--- src/rtl/instruction_fetch_unit.sv ---
// Single-issue, non-pipelined fetch sequencer: owns the PC, fetches over req/ack, resolves redirects.
// Optional fetch watchdog with sticky ERROR state is enabled by defining IFU_WATCHDOG_EN.
module instruction_fetch_unit #(
  parameter logic [31:0] RESET_PC       = 32'h0040_0000,
  parameter int unsigned TIMEOUT_CYCLES = 16
) (
  input  logic        clk,
  input  logic        reset,
  output logic        imem_req,
  output logic [31:0] imem_addr,
  input  logic        imem_ack,
  input  logic [31:0] imem_rdata,
  output logic [31:0] instr,
  output logic [5:0]  op,
  output logic        instr_valid,
  input  logic        exec_done,
  input  logic        branch_eq,
  input  logic        branch_ne,
  input  logic        zero,
  input  logic        jump,
  input  logic        jal,
  input  logic        jr,
  input  logic [31:0] jr_target,
  output logic [31:0] pc,
  output logic [31:0] pc_plus4,
  output logic        fetch_error
);

`ifdef IFU_WATCHDOG_EN
  typedef enum logic [1:0] {IDLE, FETCH, ISSUE, ERROR} state_t;
`else
  typedef enum logic [1:0] {IDLE, FETCH, ISSUE} state_t;
`endif

  state_t      state, state_nx;
  logic [31:0] next_pc;
  logic        taken;

  assign imem_addr   = pc;
  assign pc_plus4    = pc + 32'd4;
  assign op          = instr[31:26];
  assign imem_req    = (state == FETCH);
  assign instr_valid = (state == ISSUE);

`ifdef IFU_WATCHDOG_EN
  localparam int unsigned CW = (TIMEOUT_CYCLES > 1) ? $clog2(TIMEOUT_CYCLES) : 1;

  logic [CW-1:0] wait_cnt;
  logic          timeout;

  // Counter sits at zero outside FETCH, so it is already cleared on entry.
  assign timeout     = (wait_cnt == CW'(TIMEOUT_CYCLES - 1));
  assign fetch_error = (state == ERROR);

  always_ff @(posedge clk) begin
    if (reset || state != FETCH)
      wait_cnt <= '0;
    else if (!imem_ack && !timeout)
      wait_cnt <= wait_cnt + 1'b1;
  end
`else
  assign fetch_error = 1'b0;
`endif

  always_comb begin
    state_nx = state;
    case (state)
      IDLE:  state_nx = FETCH;
      FETCH: begin
        if (imem_ack)
          state_nx = ISSUE;
`ifdef IFU_WATCHDOG_EN
        else if (timeout)
          state_nx = ERROR;
`endif
      end
      ISSUE: if (exec_done) state_nx = FETCH;
      default: state_nx = state;
    endcase
  end

  always_comb begin
    taken = (branch_eq & zero) | (branch_ne & ~zero);
    if (jr)
      next_pc = {jr_target[31:2], 2'b00};
    else if (jump | jal)
      next_pc = {pc_plus4[31:28], instr[25:0], 2'b00};
    else if (taken)
      next_pc = pc_plus4 + {{14{instr[15]}}, instr[15:0], 2'b00};
    else
      next_pc = pc_plus4;
  end

  always_ff @(posedge clk) begin
    if (reset) begin
      state <= IDLE;
      pc    <= RESET_PC;
      instr <= '0;
    end else begin
      state <= state_nx;
      if (state == FETCH && imem_ack)
        instr <= imem_rdata;
      if (state == ISSUE && exec_done)
        pc <= next_pc;
    end
  end

endmodule

--- config.mk ---
export PLATFORM = asap7
export DESIGN_NAME = instruction_fetch_unit
export DESIGN_NICKNAME = d
export VERILOG_FILES = /design/src/rtl/instruction_fetch_unit.sv
export SDC_FILE = /design/constraint.sdc
export NUM_CORES = 1
export LEC_CHECK = 0
export BUFFER_PORTS_ARGS = -buffer_cell BUFx3_ASAP7_75t_R
export CORE_ASPECT_RATIO = 1.25
export CORE_MARGIN = 2
export CORE_UTILIZATION = 56
export CORNER = BC
export DETAILED_ROUTE_END_ITERATION = 7
export GPL_TIMING_DRIVEN = 0
export HOLD_SLACK_MARGIN = 15.0
export PLACE_DENSITY = 0.84
export SLEW_MARGIN = 20
export SYNTH_ARGS = -nofsm -noshare
export SYNTH_HDL_FRONTEND = slang
export SYNTH_SLANG_ARGS = --single-unit
export TNS_END_PERCENT = 50
--- constraint.sdc ---
# times in ps, capacitances in fF
create_clock -name clk -period 470 [get_ports clk]
set_input_delay 23.5 -clock clk [delete_from_list [all_inputs] [get_ports clk]]
set_output_delay 23.5 -clock clk [all_outputs]
set_load 2 [all_outputs]
==> impl_metrics.env, run 1 <==
export IMPL_fillers=1007
export IMPL_cts_max_level=3
export IMPL_mostFrequentLayoutCells="BUFx2 (235), BUFx3 (205), INVx1 (95)"
export IMPL_period_minus_slack_ps=453
export IMPL_intPower_mw=0.441
export IMPL_synth_adder_area_share_pct=0.726
export IMPL_cp_slowest_cell="DFFHQNx1"
export IMPL_path_delay_family="compound AO/OA/AOI/OAI gates"
export IMPL_cp_slowest_stage_delay_ps=40
export IMPL_fin_setup_tns_ps=0
export IMPL_critPathMaxFanout=10
export IMPL_pwr_share_seq_pct=33.6
export IMPL_rsz0062_at_grt="false"
export IMPL_power_mw=0.678
export IMPL_hold_ws_ps=15.9
export IMPL_power_leakage_nw=101
export IMPL_core_region_area_um2=192
export IMPL_slew_limit_headroom_pct=75.2
export IMPL_period_share_pct=96.4
export IMPL_ys_seq_elements=64
export IMPL_clk_pin_slew_ps=19
export IMPL_stdcell_area_um2=142
export IMPL_synth_comb_area_leader="compound AO/OA/AOI/OAI gates"
export IMPL_synth_seq_area_share_pct=16.9
export IMPL_timing_critical_path_buf_inv=2
export IMPL_crit_arrival_ps=501
export IMPL_synth_cell_area_um2=110
export IMPL_switchingPower_mw=0.237
export IMPL_initial_utilization_pct=57.6
export IMPL_wl_m4_um=600
export IMPL_dieWidth_um=16.6
export IMPL_grt_pass1_wl_um=5630
export IMPL_synth_xor_area_share_pct=6.82
export IMPL_cts_inserted_buffers=9
export IMPL_p_clk_share_pct=26.9
export IMPL_start_kind="flop"
export IMPL_cp_cell_sequence="BUFx2 > XNOR2x2 > FAx1 > FAx1 > BUFx2 > OR4x1 > AO221x1 > OAI21x1 > AND4x1 > AOI221x1 > OA21x2 > OA21x2 > OR4x1 > OA211x2 > OR4x1 > AO22x2"
export IMPL_portBuffers=201
export IMPL_drc=0
export IMPL_areaGrowthSynthToFinish_pct=28.7
export IMPL_grtUsageTotal_pct=13.5
export IMPL_final_common_cell="BUFx2"
export IMPL_post_dp_hpwl_um=2970
export IMPL_max_cap_viol_count=0
export IMPL_cts_sinks=64
export IMPL_dr_first_iter_drc_count=469
export IMPL_tritoncts="done"
export IMPL_wl_um=3890
export IMPL_yosys_area_share_simple_pct=28.9
export IMPL_ant_nets=0
export IMPL_required_ps=518
export IMPL_row_count=57
export IMPL_synth_compound_area_share_pct=34.4
export IMPL_fin_nets=1398
export IMPL_fmax_mhz=2210
export IMPL_swShare_pct=34.9
export IMPL_ys_types=43
export IMPL_antenna_cells=0
export IMPL_worst_pin_slew_ps=79.5
export IMPL_grt_max_degree=14
export IMPL_fp_dieArea_um2=326
export IMPL_synth_ff_type="DFFHQNx1"
export IMPL_avgViaCountPerCell=8.10
export IMPL_dr_total_vias=11672
export IMPL_synth_warnings=1
export IMPL_avgRoutedWirePerCell_um=2.70
export IMPL_wl_m2_um=1060
export IMPL_die_h_um=19.7
export IMPL_top_level_ports=211
export IMPL_cp_end_kind="flop"
export IMPL_fin_cells=1441
export IMPL_setup_violations_final=0
export IMPL_ys_async_sr_fraction_pct=0
export IMPL_drv_slew=0
export IMPL_place_area_um2=132
export IMPL_drive_above_1_share_pct=53.6
export IMPL_clk_latency_ps=50
export IMPL_gp_congestion=0.662
export IMPL_critPathKind="flop to flop"
export IMPL_clock_path_buffers=2
export IMPL_hp_class="input port to flop"
export IMPL_r2r_start="imem_addr[3]$_SDFFE_PP0P_"
export IMPL_first_pass_iters=4
export IMPL_syn_instance_count=989
export IMPL_hold_viol=0
export IMPL_highest_layer="M6"
export IMPL_cts_root_buf="BUFx4"
export IMPL_status="finished, final reports clean"
export IMPL_grt_pass1_vias=10214
export IMPL_comb_power_share_pct=39.4
export IMPL_dpl_cell_count=1310
export IMPL_wl_m3_um=1950
export IMPL_hp_start="imem_rdata[9]"
export IMPL_crit_path_start="imem_addr[3]$_SDFFE_PP0P_"
export IMPL_skew_ps=3.72
export IMPL_p_per_area_mw_per_mm2=4770
export IMPL_crit_top_cell="OR4x1"
export IMPL_ir_drop_v=0.00198
export IMPL_syn_avg_cell_area_um2=0.112
export IMPL_grt_overflow=0
==> cells in the mapped netlist, types with 15 or more instances <==
library cell / n / share of area (%)
OA211x2: 77 / 8.1
OR4x1: 37 / 3.4
INVx1: 95 / 3.8
BUFx2: 122 / 8.0
OA21x2: 37 / 3.4
OR3x1: 63 / 5.0
AND4x1: 19 / 1.8
DFFHQNx1: 64 / 17
NOR2x1: 37 / 2.9
OAI21x1: 15 / 1.6
NAND2x1: 49 / 3.9
AND2x2: 36 / 2.9
AO21x1: 82 / 6.5
AND3x1: 40 / 3.2
OR2x2: 27 / 2.1
AO221x1: 20 / 2.6
XNOR2x2: 40 / 5.8
==> power groups by stage <==
stage	Sequential, mW	Clock (mW)	Combinational [mW]
floorplan	0.234	0	0.173
global placement	0.235	0	0.240
detailed placement	0.236	0	0.241
CTS	0.228	0.181	0.262
global route	0.229	0.187	0.274
finish	0.228	0.183	0.267
==> sequential cells by signal, indices dropped and copies added, names as in the netlist <==
name	cells
imem_addr	30
instr	32
state	2
==> metal layers <==
layer / up-vias / track usage (%)
M4: 255 / 4.37
M6: 0 / 0
M2: 5986 / 25.7
M1: 4201 / -
M3: 1225 / 29.7
M7: - / 0.0174
M5: 5 / 5.46
==> area by class of cell <==
cell class	count	area, µm²	area share, %
repair buffers	317	26.1	18.3
clock buffers	10	1.36	0.953
flip-flops and latches	64	18.7	13.1
plain buffers	125	9.29	6.53
clock inverters	6	0.787	0.554
inverters	95	4.16	2.92
multi-input cells	703	78.3	55.0
well taps	114	3.32	2.34
tie cells	7	0.306	0.215
==> logic make-up (layout without fill, tap and decap cells) <==
group	after synthesis	after routing
buffers and inverters	221	553
flip-flops	64	64
AO/OA/AOI/OAI	314	314
XOR/XNOR	47	47
AND/OR/NAND/NOR	337	337
adder cells (fa/ha/maj)	5	5
other	1	7
==> what timing repair did <==
| item | CTS | global route |
|---|---|---|
| endpoints found under the hold margin | 55 | 8 |
| hold buffers | 106 | 8 |
| setup endpoints to repair | 0 | 2 |
| resized for setup | 0 | 1 |
| setup buffers | 0 | 2 |
==> worst reg2reg max path, stage delays in order, from the launching register on <==
cell,delay (ps)
DFFHQNx1,40
BUFx2,26
XNOR2x2,36
FAx1,28
FAx1,20
BUFx2,28
OR4x1,29
AO221x1,23
OAI21x1,16
AND4x1,26
AOI221x1,28
OA21x2,27
OA21x2,23
OR4x1,32
OA211x2,28
OR4x1,24
AO22x2,20
==> metrics by stage <==
stage | worst slack (ps) | util [%]
6_report | 17.1 | 74.1
5_1_grt | 8.21 | 74.1
4_1_cts | 0.954 | 73.7
3_5_place_dp | -0.798 | 68.6
3_3_place_gp | -0.695 | 68.6
2_1_floorplan | 26.2 | -
==> path summary, 6_finish.rpt <==
kind              slack [ps]                          to  cells past startpoint
setup / recovery          17  imem_addr[29]$_SDFFE_PP0P_                     16
hold / removal            16       instr[9]$_SDFFE_PP0P_                      4
setup reg to reg          17  imem_addr[29]$_SDFFE_PP0P_                     16
hold reg to reg           58       state[1]$_SDFFE_PP0P_                      2
No activity file was read; power rests on OpenSTA's default activity.
==> run 2, diff against run 1 <==
Settings changed: PLACE_DENSITY 0.84 to 0.9.
==> impl_metrics.env, run 2 (synthesis results as in run 1) <==
export IMPL_fin_cells=1426
export IMPL_hold_viol=0
export IMPL_seq_area_um2=18.7
export IMPL_pre_cts_slack_ps=1.20
export IMPL_post_dp_hpwl_um=2990
export IMPL_drc=0
export IMPL_fin_setup_tns_ps=0
export IMPL_antenna_cells=0
export IMPL_cp_end_kind="flop"
export IMPL_drive_above_1_share_pct=53.0
export IMPL_dieWidth_um=16.6
export IMPL_cts_max_level=3
export IMPL_areaGrowthSynthToFinish_pct=28.1
export IMPL_multiInputGateArea_um2=78.3
export IMPL_tritoncts="done"
export IMPL_setup_violations_final=0
export IMPL_avgRoutedWirePerCell_um=2.75
export IMPL_gp_congestion=0.668
export IMPL_period_share_pct=98.0
export IMPL_start_kind="flop"
export IMPL_finish_utilization_pct=73.7
export IMPL_clock_path_buffers=2
export IMPL_dr_first_iter_drc_count=484
export IMPL_drv_slew=0
export IMPL_slew_limit_headroom_pct=75.4
export IMPL_core_region_area_um2=192
export IMPL_fillers=956
export IMPL_hp_class="input port to flop"
export IMPL_status="finished, final reports clean"
export IMPL_rsz0062_at_grt="false"
export IMPL_critPathMaxFanout=10
export IMPL_ant_nets=0
export IMPL_top_level_ports=211
export IMPL_clk_pin_slew_ps=22
export IMPL_worst_pin_slew_ps=78.7
export IMPL_p_per_area_mw_per_mm2=5100
export IMPL_dr_total_vias=11656
export IMPL_mostFrequentLayoutCells="BUFx2 (221), BUFx3 (204), INVx1 (95)"
export IMPL_ir_drop_v=0.00233
export IMPL_die_h_um=19.7
export IMPL_dpl_cell_count=1310
export IMPL_cts_root_buf="BUFx4"
export IMPL_skew_ps=3.98
export IMPL_cts_sinks=64
export IMPL_largest_reg_flops=32
export IMPL_portBuffers=201
export IMPL_avgViaCountPerCell=8.17
export IMPL_fp_dieArea_um2=326
export IMPL_grt_pass1_vias=10602
export IMPL_first_pass_iters=4
export IMPL_final_common_cell="BUFx2"
export IMPL_grt_max_degree=13
export IMPL_critPathKind="flop to flop"
export IMPL_wl_um=3920
export IMPL_grt_overflow=0
export IMPL_grtUsageTotal_pct=13.7
export IMPL_max_cap_viol_count=0
export IMPL_clk_latency_ps=49
export IMPL_fin_nets=1383
export IMPL_crit_arrival_ps=508
export IMPL_power_leakage_nw=101
export IMPL_required_ps=517
export IMPL_period_minus_slack_ps=461
export IMPL_layout_setup_ws_ps=9.50
export IMPL_largest_register="instr"
export IMPL_cts_inserted_buffers=9
export IMPL_initial_utilization_pct=57.6
export IMPL_fmax_mhz=2170
export IMPL_row_count=57
export IMPL_grt_pass1_wl_um=5740
## run 2: cell types whose count changed in the layout (fill, tap and decap cells not counted), sizes merged
cell / delta
INV: -2
CKINVDC: -1
BUF: -12
## run 2: stage by stage
step / power (mW) / hold WS, ps / area [µm²]
after floorplan: 0.407 / 33.2 / 111
after global placement: 0.475 / 45.1 / 132
after detailed placement: 0.477 / 45.2 / 132
after CTS: 0.714 / 15.6 / 141
after global routing: 0.732 / 15.4 / 142
final: 0.722 / 15.6 / 142
## run 2: repair_timing
item / 4_1_cts / 5_1_grt
pin swaps: 1 / 0
cloned: 0 / 0
hold buffers: 97 / 2
resized for setup: 0 / 1
setup buffers: 1 / 0
setup endpoints to repair: 1 / 1
hold endpoints to repair: 55 / 2
## run 2: area by class of cell
cell class,count,area share [%]
multi-input cells,703,55.3
repair buffers,301,17.6
flip-flops and latches,64,13.2
plain buffers,126,6.61
inverters,95,2.94
well taps,114,2.35
clock buffers,13,1.60
tie cells,7,0.216
clock inverters,3,0.196
## run 2: path summary, 6_finish.rpt
path,to,slack (ps),cells after the start,from
setup / recovery,imem_addr[29]$_SDFFE_PP0P_,9,16,imem_addr[2]$_SDFFE_PP0P_
hold / removal,imem_addr[30]$_SDFFE_PP0P_,16,5,jr_target[30]
setup reg to reg,imem_addr[29]$_SDFFE_PP0P_,9,16,imem_addr[2]$_SDFFE_PP0P_
hold reg to reg,state[1]$_SDFFE_PP0P_,59,2,state[1]$_SDFFE_PP0P_
## run 2: where the power goes
| part | internal [mW] | switching [mW] | total (mW) |
|---|---|---|---|
| clock network | 0.135 | 0.0937 | 0.229 |
| registers | 0.220 | 0.00826 | 0.228 |
| logic | 0.135 | 0.129 | 0.265 |
| total | 0.490 | 0.231 | 0.722 |
## run 2: worst max-delay path, cell delays in order, from the launching register on
cell	delay, ps
DFFHQNx2	51
BUFx2	29
XNOR2x2	34
FAx1	27
FAx1	19
BUFx2	28
OR4x1	29
AO221x1	23
OAI21x1	15
AND4x1	25
AOI221x1	22
OA21x2	25
OA21x2	23
OR4x1	31
OA211x2	28
OR4x1	24
AO22x2	20
## run 2: routing by layer
metal	up-vias	wire, µm	share of wire [%]	global-route usage, %
M5	2	261	6.7	5.59
M3	1308	1970	50	30.4
M1	4171	-	-	-
M2	5920	1010	26	25.3
M7	-	4	0.10	0.157
M4	253	670	17	4.82
M6	2	0	0	0
==> run 3, diff against run 2 <==
--- a/constraint.sdc
+++ b/constraint.sdc
@@ -4,2 +4,2 @@
 set_output_delay 23.5 -clock clk [all_outputs]
-set_load 2 [all_outputs]
+set_load 10 [all_outputs]
==> impl_metrics.env, run 3 (synthesis results as in run 1) <==
export IMPL_status="finished, final reports clean"
export IMPL_first_pass_iters=4
export IMPL_cts_max_level=3
export IMPL_hp_class="input port to flop"
export IMPL_power_leakage_nw=101
export IMPL_fp_dieArea_um2=326
export IMPL_largest_reg_flops=32
export IMPL_finish_utilization_pct=73.6
export IMPL_p_per_area_mw_per_mm2=5250
export IMPL_ant_nets=0
export IMPL_max_cap_viol_count=0
export IMPL_dr_first_iter_drc_count=465
export IMPL_worst_pin_slew_ps=75.5
export IMPL_fin_cells=1428
export IMPL_skew_ps=3.43
export IMPL_start_kind="flop"
export IMPL_grt_max_degree=13
export IMPL_drv_slew=0
export IMPL_ir_drop_v=0.00227
export IMPL_slew_limit_headroom_pct=76.4
export IMPL_grt_use_m3_pct=29.3
export IMPL_multiInputGateArea_um2=78.3
export IMPL_drive_above_1_share_pct=53.1
export IMPL_hold_viol=0
export IMPL_stdcell_area_um2=141
export IMPL_cp_end_kind="flop"
export IMPL_portBuffers=201
export IMPL_die_h_um=19.7
export IMPL_setup_violations_final=0
export IMPL_grtUsageTotal_pct=13.5
export IMPL_dieWidth_um=16.6
export IMPL_tritoncts="done"
export IMPL_seq_area_um2=18.7
export IMPL_avgRoutedWirePerCell_um=2.73
export IMPL_avgViaCountPerCell=8.20
export IMPL_grt_use_m2_pct=24.8
export IMPL_fillers=971
export IMPL_grt_overflow=0
export IMPL_mostFrequentLayoutCells="BUFx2 (223), BUFx3 (204), INVx1 (95)"
export IMPL_antenna_cells=0
export IMPL_grt_pass1_wl_um=5660
export IMPL_wl_um=3900
export IMPL_critPathKind="flop to flop"
export IMPL_top_level_ports=211
export IMPL_dpl_cell_count=1310
export IMPL_clk_pin_slew_ps=18
export IMPL_rsz0062_at_grt="false"
export IMPL_clk_latency_ps=50
export IMPL_post_dp_hpwl_um=2970
export IMPL_grt_pass1_vias=10421
export IMPL_largest_register="instr"
export IMPL_cts_root_buf="BUFx4"
export IMPL_initial_utilization_pct=57.6
export IMPL_fmax_mhz=2180
export IMPL_crit_arrival_ps=507
export IMPL_fin_setup_tns_ps=0
export IMPL_required_ps=519
export IMPL_cts_inserted_buffers=9
export IMPL_top_usage_layer="M3"
export IMPL_place_area_um2=132
export IMPL_period_share_pct=97.6
export IMPL_cts_sinks=64
export IMPL_fin_nets=1385
export IMPL_core_region_area_um2=192
export IMPL_m4_usage_pct=5.29
export IMPL_gp_congestion=0.662
export IMPL_dr_total_vias=11714
export IMPL_period_minus_slack_ps=459
export IMPL_areaGrowthSynthToFinish_pct=27.8
export IMPL_clock_path_buffers=2
export IMPL_power_mw=0.742
export IMPL_critPathMaxFanout=10
export IMPL_final_common_cell="BUFx2"
export IMPL_drc=0
export IMPL_row_count=57
[run 3: worst paths after layout]
path	startpoint	to	slack [ps]	depth (start not counted)
max	imem_addr[3]$_SDFFE_PP0P_	imem_addr[29]$_SDFFE_PP0P_	11	16
min	jr_target[16]	imem_addr[16]$_SDFFE_PP0P_	16	3
max reg2reg	imem_addr[3]$_SDFFE_PP0P_	imem_addr[29]$_SDFFE_PP0P_	11	16
min reg2reg	state[1]$_SDFFE_PP0P_	state[1]$_SDFFE_PP0P_	58	2
[run 3: through the flow]
| step | hold WS, ps | setup slack, ps |
|---|---|---|
| 2_1_floorplan | 33.2 | 10.4 |
| 3_3_place_gp | 45.1 | 3.56 |
| 3_5_place_dp | 45.2 | 3.37 |
| 4_1_cts | 15.4 | 5.54 |
| 5_1_grt | 15.6 | 5.79 |
| 6_report | 15.5 | 11.4 |
[run 3: power by group]
| group | switching (mW) | total (mW) | internal [mW] | leakage (nW) |
|---|---|---|---|---|
| registers | 0.00847 | 0.228 | 0.220 | 10.5 |
| clock network | 0.0939 | 0.193 | 0.0994 | 1.75 |
| logic | 0.183 | 0.320 | 0.137 | 88.5 |
| total | 0.285 | 0.742 | 0.456 | 101 |
[run 3: cell type report]
| type | count | area share (%) |
|---|---|---|
| well taps | 114 | 2.35 |
| clock inverters | 4 | 0.268 |
| plain buffers | 125 | 6.58 |
| multi-input cells | 703 | 55.4 |
| repair buffers | 304 | 17.8 |
| clock buffers | 12 | 1.21 |
| flip-flops and latches | 64 | 13.2 |
| inverters | 95 | 2.94 |
| tie cells | 7 | 0.217 |
[run 3: timing repair]
action                                 CTS  global route
hold buffers                            97             5
setup endpoints to repair                0             2
endpoints found under the hold margin   55             5
gates resized for setup                  0             0
setup buffers                            0             1
[run 3: critical path: stages (launching register included)]
cell	delay, ps
DFFHQNx1	41
BUFx2	27
XNOR2x2	33
FAx1	27
FAx1	19
BUFx2	29
OR4x1	29
AO221x1	23
OAI21x1	15
AND4x1	25
AOI221x1	31
OA21x2	27
OA21x2	23
OR4x1	32
OA211x2	28
OR4x1	25
AO22x2	20
[run 3: per-layer routing]
layer	vias to the layer above	share of wire, %	wire, µm
M2	5955	26	1020
M4	255	17	647
M6	4	0	0
M1	4175	-	-
M5	6	7.7	302
M7	-	0.21	8
M3	1319	49	1920
